This design was run with a modified .lib file in place of the original IHP SG13G2 PDK's. Gate delays, capacitances and power were changed (see the excerpt below), so these are not the results of the original IHP SG13G2. The PDK's .lef, .gds and wire RC files are unchanged.

### src/rtl/button_debounce_pkg.sv
// Shared types and helpers for the push-button debouncer: FSM state encoding
// and the debounce window length calculation.
package button_debounce_pkg;

  typedef enum logic [1:0] {
    STABLE_LO = 2'd0,
    PEND_HI   = 2'd1,
    STABLE_HI = 2'd2,
    PEND_LO   = 2'd3
  } debounce_state_t;

  // Window length in clock cycles; never below 1 so the FSM always has a
  // reachable terminal count, even for silly parameter combinations.
  function automatic int unsigned window_len(input int unsigned clk_freq,
                                             input int unsigned debounce_hz);
    int unsigned n;
    if (debounce_hz == 0) begin
      n = 1;
    end else begin
      n = clk_freq / debounce_hz;
    end
    if (n < 1) begin
      n = 1;
    end
    return n;
  endfunction

  // States in which the debounced level is high.
  function automatic logic is_high_state(input debounce_state_t s);
    return (s == STABLE_HI) || (s == PEND_LO);
  endfunction

endpackage

### src/rtl/button_debounce.sv
// Push-button debouncer: two-flop synchroniser feeding a four-state FSM that
// commits a new level only after it has been held for a full window.
module button_debounce
  import button_debounce_pkg::*;
#(
  parameter int unsigned CLK_FREQ    = 1_000,
  parameter int unsigned DEBOUNCE_HZ = 40
) (
  input  logic clk,
  input  logic rst,
  input  logic btn_in,
  output logic btn_out
);

  localparam int unsigned N     = window_len(CLK_FREQ, DEBOUNCE_HZ);
  localparam int          CNT_W = $clog2(N + 1);
  localparam logic [CNT_W-1:0] CNT_N    = CNT_W'(N);
  localparam logic [CNT_W-1:0] CNT_ONE  = CNT_W'(1);
  localparam logic [CNT_W-1:0] CNT_ZERO = '0;

  logic            sync1_reg;
  logic            sync2_reg;
  debounce_state_t state_reg;
  debounce_state_t state_next;
  logic [CNT_W-1:0] cnt_reg;
  logic [CNT_W-1:0] cnt_next;
  logic            btn_out_reg;
  logic            btn_out_next;
  logic            sample_hi;

  // Anything other than a clean 1 (including X/Z in simulation) counts as low.
  assign sample_hi = (sync2_reg == 1'b1);

  always_ff @(posedge clk or posedge rst) begin
    if (rst) begin
      sync1_reg   <= 1'b0;
      sync2_reg   <= 1'b0;
      state_reg   <= STABLE_LO;
      cnt_reg     <= CNT_ZERO;
      btn_out_reg <= 1'b0;
    end else begin
      sync1_reg   <= btn_in;
      sync2_reg   <= sync1_reg;
      state_reg   <= state_next;
      cnt_reg     <= cnt_next;
      btn_out_reg <= btn_out_next;
    end
  end

  // The counter stops at N because reaching N always leaves the PEND state.
  always_comb begin
    state_next = state_reg;
    cnt_next   = cnt_reg;
    case (state_reg)
      STABLE_LO: begin
        if (sample_hi) begin
          state_next = PEND_HI;
          cnt_next   = CNT_ONE;
        end else begin
          cnt_next   = CNT_ZERO;
        end
      end
      PEND_HI: begin
        if (!sample_hi) begin
          state_next = STABLE_LO;
          cnt_next   = CNT_ZERO;
        end else if (cnt_reg == CNT_N) begin
          state_next = STABLE_HI;
          cnt_next   = CNT_ZERO;
        end else begin
          cnt_next   = cnt_reg + CNT_ONE;
        end
      end
      STABLE_HI: begin
        if (!sample_hi) begin
          state_next = PEND_LO;
          cnt_next   = CNT_ONE;
        end else begin
          cnt_next   = CNT_ZERO;
        end
      end
      PEND_LO: begin
        if (sample_hi) begin
          state_next = STABLE_HI;
          cnt_next   = CNT_ZERO;
        end else if (cnt_reg == CNT_N) begin
          state_next = STABLE_LO;
          cnt_next   = CNT_ZERO;
        end else begin
          cnt_next   = cnt_reg + CNT_ONE;
        end
      end
      default: begin
        state_next = STABLE_LO;
        cnt_next   = CNT_ZERO;
      end
    endcase
  end

  // Output register is loaded from the next state so the level commits on
  // the same edge the FSM enters its new STABLE state.
  always_comb begin
    btn_out_next = is_high_state(state_next);
  end

  assign btn_out = btn_out_reg;

endmodule

### config.mk
export PLATFORM = ihp-sg13g2
export DESIGN_NAME = button_debounce
export DESIGN_NICKNAME = d
export VERILOG_FILES = /design/src/rtl/button_debounce_pkg.sv /design/src/rtl/button_debounce.sv
export SDC_FILE = /design/constraint.sdc
export NUM_CORES = 1
export LEC_CHECK = 0
export ABC_AREA = 1
export BUFFER_PORTS_ARGS = -buffer_cell sg13g2_buf_2
export CORE_AREA = 22 22 85 88
export DETAILED_ROUTE_END_ITERATION = 6
export DIE_AREA = 0 0 107 110
export LIB_FILES = /design/modified/sg13g2_stdcell_typ_1p20V_25C.lib
export PLACE_DENSITY_LB_ADDON = 0.2
export SLEW_MARGIN = 20
export SYNTH_ARGS = -nofsm -noshare
export SYNTH_HDL_FRONTEND = slang
export SYNTH_SLANG_ARGS = --single-unit
### constraint.sdc
create_clock -name clk -period 1.9 [get_ports clk]
set_clock_uncertainty 0.2 [all_clocks]
set_input_delay 0.38 -clock clk [delete_from_list [all_inputs] [get_ports clk]]
set_output_delay 0.38 -clock clk [all_outputs]
set_load 0.005 [all_outputs]
### ihp-sg13g2_excerpts/config.mk
# Some lines of ihp-sg13g2/config.mk
# A value set with ?= is a default, which the design's own settings replace.
export DONT_USE_CELLS += \
sg13g2_lgcp_1 \
sg13g2_sighold \
sg13g2_slgcp_1 \
sg13g2_dfrbp_2
export MIN_ROUTING_LAYER    ?= Metal2
export MAX_ROUTING_LAYER    ?= Metal5
### ihp-sg13g2_excerpts/tech.lef
# Some lines of ihp-sg13g2/lef/sg13g2_tech.lef
LAYER Metal1
  TYPE ROUTING ;
  DIRECTION HORIZONTAL ;
  PITCH 0.42 ;
  WIDTH 0.16 ;
END Metal1
LAYER Metal2
  TYPE ROUTING ;
  DIRECTION VERTICAL ;
  PITCH 0.48 ;
  WIDTH 0.20 ;
END Metal2
LAYER Metal3
  TYPE ROUTING ;
  DIRECTION HORIZONTAL ;
  PITCH 0.42 ;
  WIDTH 0.20 ;
END Metal3
LAYER Metal4
  TYPE ROUTING ;
  DIRECTION VERTICAL ;
  PITCH 0.48 ;
  WIDTH 0.20 ;
END Metal4
LAYER Metal5
  TYPE ROUTING ;
  DIRECTION HORIZONTAL ;
  PITCH 0.42 ;
  WIDTH 0.20 ;
END Metal5
# Some lines of ihp-sg13g2/lef/sg13g2_stdcell.lef
SITE CoreSite
  CLASS CORE ;
  SIZE 0.48 BY 3.78 ;
END CoreSite
### ihp-sg13g2_excerpts/setRC.tcl
# Some lines of ihp-sg13g2/setRC.tcl
# Resistance in kohm and capacitance in pF, per um of wire. Final timing uses extracted values instead.
set_layer_rc -layer Metal2 -resistance 2.53519E-03 -capacitance 1.69121E-04
set_layer_rc -layer Metal3 -resistance 1.54329E-03 -capacitance 1.82832E-04
set_layer_rc -layer Metal4 -resistance 6.31424E-04 -capacitance 1.66454E-04
set_layer_rc -layer Metal5 -resistance 6.84051E-04 -capacitance 8.57431E-05
set_wire_rc -signal -resistance 2.07259E-03 -capacitance 1.73072E-04
set_wire_rc -clock -resistance 2.48603E-03 -capacitance 1.44812E-04
### ihp-sg13g2_excerpts/modified/cells.lib
/* Modified .lib (not the original IHP SG13G2 values) */
/* An excerpt, not the whole library; the values are the modified ones that the flow read. It holds,
   for a selection of cell families, the type with the most instances after synthesis of the first
   run. Some cells of the worst setup path after synthesis of the first run are included. Delay
   tables are given for some arcs of that path, cut to the rows and columns near its slews and
   loads. Of an arc's conditions, only those that set its delay on the path are kept. The other
   tables are samples, cut to their first index points. Everything else is left out. */
/* /design/modified/sg13g2_stdcell_typ_1p20V_25C.lib (modified) */
library (sg13g2_stdcell_typ_1p20V_25C) {
  delay_model : table_lookup;
  capacitive_load_unit (1,pf);
  leakage_power_unit : "1pW";
  time_unit : "1ns";
  voltage_unit : "1V";
  nom_voltage : 1.2;
  power_lut_template (POWER_7x7ds1) {
    variable_1 : input_transition_time;
    variable_2 : total_output_net_capacitance;
  }
  lu_table_template (TIMING_DELAY_7x7ds1) {
    variable_1 : input_net_transition;
    variable_2 : total_output_net_capacitance;
  }
  power_lut_template (passive_POWER_7x1ds1) {
    variable_1 : input_transition_time;
  }
  cell (sg13g2_a21oi_1) {
    area : 9.072;
    cell_leakage_power : 140.807;
    pin (Y) {
      direction : "output";
      function : "!((A1*A2)+B1)";
      max_capacitance : 0.3;
      timing () {
        related_pin : "B1";
        timing_sense : negative_unate;
        timing_type : combinational;
        when : "(A1 * !A2)";
        cell_fall (TIMING_DELAY_7x7ds1) {
          index_1 ("0.0966, 0.174, 0.3294");
          index_2 ("0.001, 0.0234, 0.039");
          values ( \
            "0.0295125, 0.0807504, 0.106049", \
            "0.0372804, 0.103863, 0.133522", \
            "0.0472776, 0.138527, 0.176516" \
          );
        }
      }
      internal_power () {
        related_pin : "B1";
        rise_power (POWER_7x7ds1) {
          index_1 ("0.0186, 0.0966, 0.174");
          index_2 ("0.001, 0.0234, 0.039");
          values ( \
            "0.00180792, 0.00216864, 0.00213536", \
            "0.00176, 0.00196801, 0.00200673", \
            "0.00188415, 0.00190629, 0.00195426" \
          );
        }
      }
    }
    pin (A1) {
      direction : "input";
      capacitance : 0.00343587;
    }
    pin (A2) {
      direction : "input";
      capacitance : 0.00347642;
    }
    pin (B1) {
      direction : "input";
      capacitance : 0.00328125;
    }
  }
  cell (sg13g2_and2_1) {
    area : 9.072;
    cell_leakage_power : 220.176;
    pin (X) {
      direction : "output";
      function : "(A*B)";
      max_capacitance : 0.3;
      timing () {
        related_pin : "A";
        timing_sense : positive_unate;
        timing_type : combinational;
        cell_rise (TIMING_DELAY_7x7ds1) {
          index_1 ("0.0186, 0.0966, 0.174");
          index_2 ("0.001, 0.0234, 0.039");
          values ( \
            "0.0722643, 0.147239, 0.194876", \
            "0.107351, 0.183387, 0.23094", \
            "0.130376, 0.207313, 0.255112" \
          );
        }
      }
    }
    pin (A) {
      direction : "input";
      capacitance : 0.00213575;
    }
    pin (B) {
      direction : "input";
      capacitance : 0.00213034;
    }
  }
  cell (sg13g2_dfrbpq_1) {
    area : 48.9888;
    cell_leakage_power : 949.56;
    pin (Q) {
      direction : "output";
      function : "IQ";
      max_capacitance : 0.3;
      timing () {
        related_pin : "CLK";
        timing_sense : non_unate;
        timing_type : rising_edge;
        cell_rise (TIMING_DELAY_7x7ds1) {
          index_1 ("0.0186, 0.0966, 0.174");
          index_2 ("0.001, 0.0234, 0.039");
          values ( \
            "0.181322, 0.257005, 0.307252", \
            "0.224904, 0.301254, 0.351635", \
            "0.25468, 0.33089, 0.381258" \
          );
        }
      }
    }
    pin (CLK) {
      direction : "input";
      capacitance : 0.00279738;
      internal_power () {
        rise_power (passive_POWER_7x1ds1) {
          index_1 ("0.0186, 0.0966, 0.174");
          values ( \
            "0.00961072, 0.00927463, 0.0092976" \
          );
        }
      }
    }
    pin (D) {
      direction : "input";
      capacitance : 0.00143382;
    }
    pin (RESET_B) {
      direction : "input";
      capacitance : 0.00513753;
    }
    ff (IQ,IQN) {
      clear : "RESET_B'";
      clocked_on : "CLK";
      next_state : "D";
    }
  }
  cell (sg13g2_inv_1) {
    area : 5.4432;
    cell_leakage_power : 149.318;
    pin (Y) {
      direction : "output";
      function : "!(A)";
      max_capacitance : 0.3;
      timing () {
        related_pin : "A";
        timing_sense : negative_unate;
        timing_type : combinational;
        cell_rise (TIMING_DELAY_7x7ds1) {
          index_1 ("0.0186, 0.0966");
          index_2 ("0.001, 0.0234, 0.039");
          values ( \
            "0.013984, 0.0577299, 0.0871332", \
            "0.0270867, 0.0866177, 0.117193" \
          );
        }
      }
      internal_power () {
        related_pin : "A";
        rise_power (POWER_7x7ds1) {
          index_1 ("0.0186, 0.0966");
          index_2 ("0.001, 0.0234, 0.039");
          values ( \
            "0.00109323, 0.00140582, 0.00140152", \
            "0.0010929, 0.00123181, 0.00128701" \
          );
        }
      }
    }
    pin (A) {
      direction : "input";
      capacitance : 0.00286745;
    }
  }
  cell (sg13g2_nand2_1) {
    area : 7.2576;
    cell_leakage_power : 138.118;
    pin (Y) {
      direction : "output";
      function : "!(A*B)";
      max_capacitance : 0.3;
    }
    pin (A) {
      direction : "input";
      capacitance : 0.0024819;
    }
    pin (B) {
      direction : "input";
      capacitance : 0.00256118;
    }
  }
  cell (sg13g2_nand3_1) {
    area : 9.072;
    pin (Y) {
      direction : "output";
      function : "!(A*B*C)";
      max_capacitance : 0.3;
      timing () {
        related_pin : "B";
        timing_sense : negative_unate;
        timing_type : combinational;
        cell_fall (TIMING_DELAY_7x7ds1) {
          index_1 ("0.0186, 0.0966");
          index_2 ("0.001, 0.0234, 0.039");
          values ( \
            "0.0650441, 0.230144, 0.343606", \
            "0.0967471, 0.272139, 0.386173" \
          );
        }
      }
    }
    pin (A) {
      direction : "input";
      capacitance : 0.0024766;
    }
    pin (B) {
      direction : "input";
      capacitance : 0.00258816;
    }
    pin (C) {
      direction : "input";
      capacitance : 0.00256209;
    }
  }
  cell (sg13g2_nor2_1) {
    area : 7.2576;
    cell_leakage_power : 140.141;
    pin (Y) {
      direction : "output";
      function : "!(A+B)";
      max_capacitance : 0.3;
      timing () {
        related_pin : "A";
        timing_sense : negative_unate;
        timing_type : combinational;
        cell_rise (TIMING_DELAY_7x7ds1) {
          index_1 ("0.0186, 0.0966, 0.174");
          index_2 ("0.001, 0.0234, 0.039");
          values ( \
            "0.049918, 0.205771, 0.312608", \
            "0.0780766, 0.242808, 0.350004", \
            "0.0933769, 0.275123, 0.383687" \
          );
        }
      }
    }
    pin (A) {
      direction : "input";
      capacitance : 0.00325353;
    }
    pin (B) {
      direction : "input";
      capacitance : 0.00312339;
    }
  }
  cell (sg13g2_o21ai_1) {
    area : 9.072;
    cell_leakage_power : 248.214;
    pin (Y) {
      direction : "output";
      function : "!((A1+A2)*B1)";
      max_capacitance : 0.3;
      timing () {
        related_pin : "A2";
        timing_sense : negative_unate;
        timing_type : combinational;
        cell_rise (TIMING_DELAY_7x7ds1) {
          index_1 ("0.0186, 0.0966, 0.174, 0.3294");
          index_2 ("0.001, 0.0234");
          values ( \
            "0.0561444, 0.207709", \
            "0.0843815, 0.241912", \
            "0.1042, 0.275323", \
            "0.132793, 0.337432" \
          );
        }
      }
    }
    pin (A1) {
      direction : "input";
      capacitance : 0.00273096;
    }
    pin (A2) {
      direction : "input";
      capacitance : 0.00270589;
    }
    pin (B1) {
      direction : "input";
      capacitance : 0.0025998;
    }
  }
}
# results with the modified .lib
* Yosys cells after proc, flatten, opt, wreduce, memory -nomap -nowiden *
Index checks and enable logic that the tools add are counted.

word-level totals
  word-level logic and storage cells = 27
  input port bits = 3
  register bits after elaboration = 10

cells by class
  equal/unequal tests = 6
  add/sub/neg operators = 1
  reduce and logical (&&, ||, !) cells = 2
  mux-type cells = 13

operator list
  kind                                                             number
  5-bit case mux with 4 select lines                               1
  5-bit 2-to-1 mux                                                 3
  2-bit 2-to-1 mux                                                 6
  2-bit == test, second input constant                             4
  2-bit case mux with 4 select lines                               1
  5-bit by 1-bit adder with 5-bit output, second input constant    1
  5-bit == test, second input constant                             1
  2-bit by 1-bit == test with 1-bit output, second input constant  1
  2-bit zero test                                                  1
  1-bit 2-to-1 mux                                                 2
  1-bit logical OR                                                 1

* Longest topological paths before layout *
Gate-level depths: netlist of the first run.

  depth in word-level cells = 6
  depth in mapped cells = 5
  gate-level depth less buffers = 5

* Worst setup path after synthesis of the first run *
Ideal clock, no wire load.

  path kind = reg2reg
  from = register cnt_reg[3]
  to = register cnt_reg[1]
  period minus slack after synthesis = 0.913 ns
  setup time = 0.141 ns
  stages on the path, launching flop included = 4
  data required time = 1.559 ns
  slack = 0.987 ns
  arrival = 0.572 ns
  path through = dfrbpq_1 nand3_1 o21ai_1 a21oi_1

between the ends
  word-level cells in the longest chain between the ends = 4
  elaborated cells between the ends (all ways) = 5
  those cells by class = eq/ne: 1; mux: 4

ends and longest elaborated chain
  item                                        line                                          text
  start, declared                             button_debounce.sv:25                         logic [CNT_W-1:0] cnt_reg;
  start signal, assigned                      button_debounce.sv:45                         cnt_reg <= cnt_next;
  5-bit == test (*)                           button_debounce.sv:67, button_debounce.sv:86
  5-bit 2-to-1 mux (*)                        button_debounce.sv:67, button_debounce.sv:86
  5-bit 2-to-1 mux, on equally long branches  button_debounce.sv:83, button_debounce.sv:64
  5-bit case mux with 4 select lines (*)      button_debounce.sv:54                         case (state_reg)
  net cnt_next[1]                             button_debounce.sv:26                         logic [CNT_W-1:0] cnt_next;

The timed path passes the listed nets; every way through them passes the cells marked *.

* Final worst setup path of the first run *
  from = register cnt_reg[3]
  to = register cnt_reg[3]

between the ends
  word-level cells in the longest chain between the ends = 4
  elaborated cells between the ends (all ways) = 6
  those cells by class = add/sub: 1; eq/ne: 1; mux: 4

ends and longest elaborated chain
  item                                                                            line
  5-bit by 1-bit adder with 5-bit output / 5-bit == test (equally long branches)  n/a
  5-bit 2-to-1 mux (*)                                                            button_debounce.sv:67, button_debounce.sv:86
  5-bit 2-to-1 mux, on equally long branches                                      button_debounce.sv:83, button_debounce.sv:64
  5-bit case mux with 4 select lines (*)                                          button_debounce.sv:54
  net cnt_next[3]                                                                 button_debounce.sv:26

Marks and branches as above.

* The excerpt's cells in the synthesized netlist of the first run *
cells by type
  library cell     number  area of all instances (µm²)
  inv_1            10      54.4
  dfrbpq_1         9       440.9
  a21oi_1          9       81.6
  nand2_1          4       29.0
  nor2_1           3       21.8
  nand3_1          2       18.1
  and2_1           1       9.1
  o21ai_1          1       9.1
  other types (6)  6       65.3
  all cells        45      729.4

* Worst setup path after synthesis of the first run, arc by arc *
Ideal clock, no wire load.

launch
  path kind = reg2reg
  launch clock arrival = 0.0000 ns

arc by arc
  library cell  pins      transitions   slew at the input (ns)  fanout  load (pF)  cell delay (ns)  arrival at the output (ns)
  dfrbpq_1      CLK -> Q  rise -> rise  0.0000                  4       0.0118     0.2074           0.2074
  nand3_1       B -> Y    rise -> fall  0.0680                  3       0.0114     0.1647           0.3720
  o21ai_1       A2 -> Y   fall -> rise  0.1458                  3       0.0101     0.1644           0.5364
  a21oi_1       B1 -> Y   rise -> fall  0.1429                  1       0.0014     0.0354           0.5718

at the end point
  arrival = 0.5718 ns
  data required time = 1.5589 ns
  slack = 0.9872 ns

# results with the modified .lib
==> results of run 1 <==
-- report_power, final --
part           internal, mW  switching, mW  total, mW
sequential            0.225        0.00256      0.228
clock                0.0247         0.0401     0.0652
combinational       0.00303        0.00749     0.0105
-- routing by layer --
| layer | share of wire [%] | GRT usage, % | vias up |
|---|---|---|---|
| Metal1 | - | - | 162 |
| Metal3 | 40 | 2.516 | 0 |
| Metal2 | 60 | 3.554 | 115 |
| Metal5 | 0 | 0 | - |
| Metal4 | 0 | 0 | 0 |
-- final cells by class --
type | instances | area, um^2 | share of cell area, %
Clock buffer | 3 | 27.22 | 3.417
Clock inverter | 1 | 5.443 | 0.6834
Inverter | 11 | 65.32 | 8.200
Multi-Input combinational cell | 25 | 223.2 | 28.02
Sequential cell | 9 | 440.9 | 55.35
Timing Repair Buffer | 4 | 34.47 | 4.328
-- worst max-delay path by stage --
| stage | cells after the start | endpoint | slack (ns) | start |
|---|---|---|---|---|
| final | 3 | cnt_reg[3]$_DFF_PP0_ | 0.87 | cnt_reg[3]$_DFF_PP0_ |
| after global routing | 3 | cnt_reg[3]$_DFF_PP0_ | 0.79 | cnt_reg[3]$_DFF_PP0_ |
| after CTS | 1 | btn_out | 0.88 | state_reg[1]$_DFF_PP0_ |
| after detailed placement | 3 | cnt_reg[2]$_DFF_PP0_ | 0.87 | rst |
| after global placement | 3 | cnt_reg[2]$_DFF_PP0_ | 0.87 | rst |
| after floorplan | 3 | cnt_reg[1]$_DFF_PP0_ | 0.99 | cnt_reg[3]$_DFF_PP0_ |
-- placed cells by master (no fill, tap or decap) --
cell type and count:
dfrbpq_1 9, nand3_1 2, inv_1 11, inv_4 1
buf_1 1, and2_1 1, nand2_1 4, nor3_2 1
o21ai_1 1, nor3_1 1, nor2_1 3, nor2_2 1
buf_2 6, a21oi_1 9, nor2b_1 1, nand2b_1 1
-- cell families after synthesis --
family	Yosys count	synth area share [%]
simple gates	15	18.16
flops	9	60.45
compound gates	10	12.44
buf+inv	11	8.955
-- per-stage QoR --
step	worst slack (ns)	util (%)	cells	power, mW	cell area (um^2)
finish	0.8730	19.71	53	0.3036	796.5
global route	0.7904	19.71	53	0.3179	796.5
CTS	0.8788	19.71	53	0.3070	796.5
detailed placement	0.8663	18.90	49	0.2414	763.9
global placement	0.8664	18.90	49	0.2411	763.9
floorplan	0.9872	-	45	0.2371	729.4
-- critical path: stages (launching register included) --
cell and delay, ns:
dfrbpq_1 0.24, nand3_1 0.19, o21ai_1 0.21, a21oi_1 0.05
==> metrics.yaml, run 1 <==
status: "finished, final reports clean"
ys_top_cells_by_count: "inv_1 (10), a21oi_1 (9), dfrbpq_1 (9)"
peakVddDrop_uv: 1394
hold_buffers: 0
hold_depth: 0
grt-ovfl-total: 0
ys.flop_type: "dfrbpq_1"
port_buffers: 3
wire_per_inst_um: 18.81
cp_data_arrival_time_ns: 0.81
synth.largest_area_cell: "dfrbpq_1"
ant_nets: 0
syn_area_um2: 729.4
max_freq_mhz: 973.7
clk_pin_slew_ns: 0.04
rrSetupSlack_ns: 0.87
antennaDiodeCount: 0
vias: 277
min_from: "sync1_reg$_DFF_PP0_"
grt_usage_pct: 1.492
drc_errors: 0
ys_types: 14
path_max_fanout: 4
worstHoldEndpoint: "sample_hi$_DFF_PP0_"
start_kind: "flip-flop"
synthTopCellsByArea: "dfrbpq_1 (60%), a21oi_1 (11%), inv_1 (7.5%)"
cts_tree: "built"
slew_headroom_pct: 92.52
h-tree-depth: 1
ios: 4
grt_pass1_wl_um: 1821
cts_buffers: 3
grt_pass1_vias: 315
dieWidth_um: 107
antenna_found_initial: 0
die_h_um: 110
core_um2: 4041
drv_slew: 0
hold_path.class: "flip-flop to flip-flop"
die_area_um2: 11770
drive_above_1_share_pct: 16.98
path_class: "flip-flop to flip-flop"
cap_violations: 0
place.gp.congestion: 0.4531
wl_metal4_um: 0
clockBufferDepth: 2
avgViaCountPerCell: 5.226
r2r_cells: 3
metal2Wirelength_um: 595
setup_tns_ns: 0
fanout_violations: 0
dp_hpwl_um: 803.5
worstMarginPinSlew_ns: 0.1877
grt_max_degree: 9
dr_wl_metal3_um: 401
p_leak_nw: 441.9
netlist_instances: 45
end_kind: "flip-flop"
final_net_count: 57
first_pass_iters: 2
synth-warning-count: 1
rsz0062_at_grt: "false"
ys_seq_elements: 9
r2r-end: "cnt_reg[3]$_DFF_PP0_"
clk_latency_ns: 0.12
holdWs_ns: 0.03145
initial_utilization_pct: 18.05
totalWireLength_um: 997
cts-root-buf: "buf_2"
largest_reg_flops: 5
syn_nets: 48
fin_crit_sh_pct: 54.05
drt-initial-drc-count: 3
fin_crit_ns: 1.027
ys_seq_area_share_pct: 60.45
cp.required_ns: 1.69
post_cts_resized: 0
std_cell_rows: 17
nWellTaps: 0
fillers: 302
hold_violations: 0
reg2reg_from: "cnt_reg[3]$_DFF_PP0_"
postCtsSetupRepairBufs: 0
yosysMostFrequentCell: "inv_1"
numClockSinks: 9
syn_to_final_growth_pct: 9.204
postSynthAreaPerCell_um2: 16.21
setup_viol: 0
power_density_nw_per_um2: 381.1
yosysTopAreaCellShare_pct: 60.45
(Power assumes the default switching activity.)
==> run 2: changes to the inputs <==
==> constraint.sdc (replaced) <==
create_clock -name clk -period 0.9 [get_ports clk]
set_clock_uncertainty 0.2 [all_clocks]
set_input_delay 0.18 -clock clk [delete_from_list [all_inputs] [get_ports clk]]
set_output_delay 0.18 -clock clk [all_outputs]
set_load 0.005 [all_outputs]
# results with the modified .lib
==> metrics.yaml, run 2 (synthesis gave the netlist of run 1 again) <==
die_area_um2: 11770
dp_hpwl_um: 988.5
drt-initial-drc-count: 16
cp.required_ns: 0.69
setup_ws_ns: -0.05271
cap_violations: 0
top_layer_used: "Metal3"
fin_crit_ns: 0.9527
grt_pass1_vias: 410
metal2Wirelength_um: 753
grt_pass1_wl_um: 2232
h-tree-depth: 1
largest_reg_flops: 5
p_leak_nw: 415.9
rrSetupSlack_ns: -0.05
holdWs_ns: 0.03534
end_kind: "flip-flop"
worstSetupStartpoint: "cnt_reg[2]$_DFF_PP0_"
ios: 4
final_area_um2: 1014
vias: 362
dieWidth_um: 107
path_max_fanout: 3
path_class: "flip-flop to flip-flop"
std_cell_rows: 17
clk_latency_ns: 0.12
drv_slew: 0
status: "finished, violations left"
grt-ovfl-total: 0
cp_data_arrival_time_ns: 0.74
numClockSinks: 9
fin_crit_sh_pct: 105.9
worstMarginPinSlew_ns: 0.1165
antenna_found_initial: 0
first_pass_iters: 2
clockBufferDepth: 2
min_from: "sync1_reg$_DFF_PP0_"
endpoint: "state_reg[1]$_DFF_PP0_"
hold_violations: 0
cts_buffers: 3
place.gp.congestion: 0.4531
totalWireLength_um: 1278
start_kind: "flip-flop"
avgViaCountPerCell: 4.892
peakVddDrop_uv: 5291
dp_cells: 66
slew_headroom_pct: 95.35
hold_path.class: "flip-flop to flip-flop"
hold_depth: 0
power_density_nw_per_um2: 656.8
layout_common_cells: "buf_1 (17), inv_1 (10), buf_2 (10)"
setup_viol: 5
drive_above_1_share_pct: 37.84
grt_usage_pct: 1.842
cts_tree: "built"
max_freq_mhz: 1050
die_h_um: 110
initial_utilization_pct: 18.05
r2r_cells: 7
wire_per_inst_um: 17.27
final_common_cell: "buf_1"
rsz0062_at_grt: "true"
dr_wl_metal3_um: 525
core_um2: 4041
drc_errors: 0
cts-root-buf: "buf_2"
wl_metal4_um: 0
final_net_count: 78
antennaDiodeCount: 0
ant_nets: 0
clk_pin_slew_ns: 0.05
dpl_cell_area_um2: 894.5
syn_to_final_growth_pct: 39.05
r2r-end: "state_reg[1]$_DFF_PP0_"
grt_max_degree: 6
violations: "negative setup slack"
port_buffers: 3
finalNonFillerCells: 74
fanout_violations: 0
nWellTaps: 0
reg2reg_from: "cnt_reg[2]$_DFF_PP0_"
setup_tns_ns: -0.1281
-- run 2: critical path, cell delays in order, from the launching register on --
cell and delay, ns:
dfrbpq_2 0.23, inv_4 0.02, nand3_1 0.08, buf_2 0.08, buf_1 0.05, nor2b_1 0.07, a21oi_1 0.05, a21oi_1 0.04
-- run 2: how the worst min path moves through the flow --
stage | endpoint | slack [ns]
after floorplan | sample_hi$_DFF_PP0_ | 0.01
after global placement | sample_hi$_DFF_PP0_ | 0.02
after detailed placement | sample_hi$_DFF_PP0_ | 0.02
after CTS | sample_hi$_DFF_PP0_ | 0.04
after global routing | sync1_reg$_DFF_PP0_ | 0.05
final | sample_hi$_DFF_PP0_ | 0.04
-- run 2: layer usage --
| layer | up-vias | global-route usage [%] |
|---|---|---|
| Metal1 | 205 | - |
| Metal3 | 0 | 3.025 |
| Metal5 | - | 0 |
| Metal4 | 0 | 0 |
| Metal2 | 157 | 4.493 |
-- run 2: repair_timing --
action / in CTS / in global routing
endpoints found under the hold margin: 1 / 0
resized for setup: 6 / 9
hold buffers: 1 / 0
endpoints found under the setup margin: 6 / 7
setup buffers: 2 / 1
pin swaps: 4 / 2
-- run 2: per-stage QoR --
step / worst slack (ns) / utilization (%) / total power, mW
after floorplan: -0.007124 / - / 0.5009
after global placement: -0.06550 / 22.14 / 0.5189
after detailed placement: -0.06253 / 22.14 / 0.5188
after CTS: -0.06806 / 24.29 / 0.6690
after global routing: -0.1047 / 25.10 / 0.6914
final: -0.05271 / 25.10 / 0.6662
-- run 2: power by group --
part / switching [mW] / internal (mW)
sequential: 0.00460 / 0.479
combinational: 0.0233 / 0.0158
clock: 0.0910 / 0.0523
total: 0.119 / 0.547
-- run 2: layout make-up --
class                           instances  area [um^2]
Clock buffer                            3        27.22
Clock inverter                          1        5.443
Fill cell                             293         3026
Inverter                               11        67.13
Multi-Input combinational cell         25        257.6
Sequential cell                         9        453.6
Timing Repair Buffer                   25        203.2
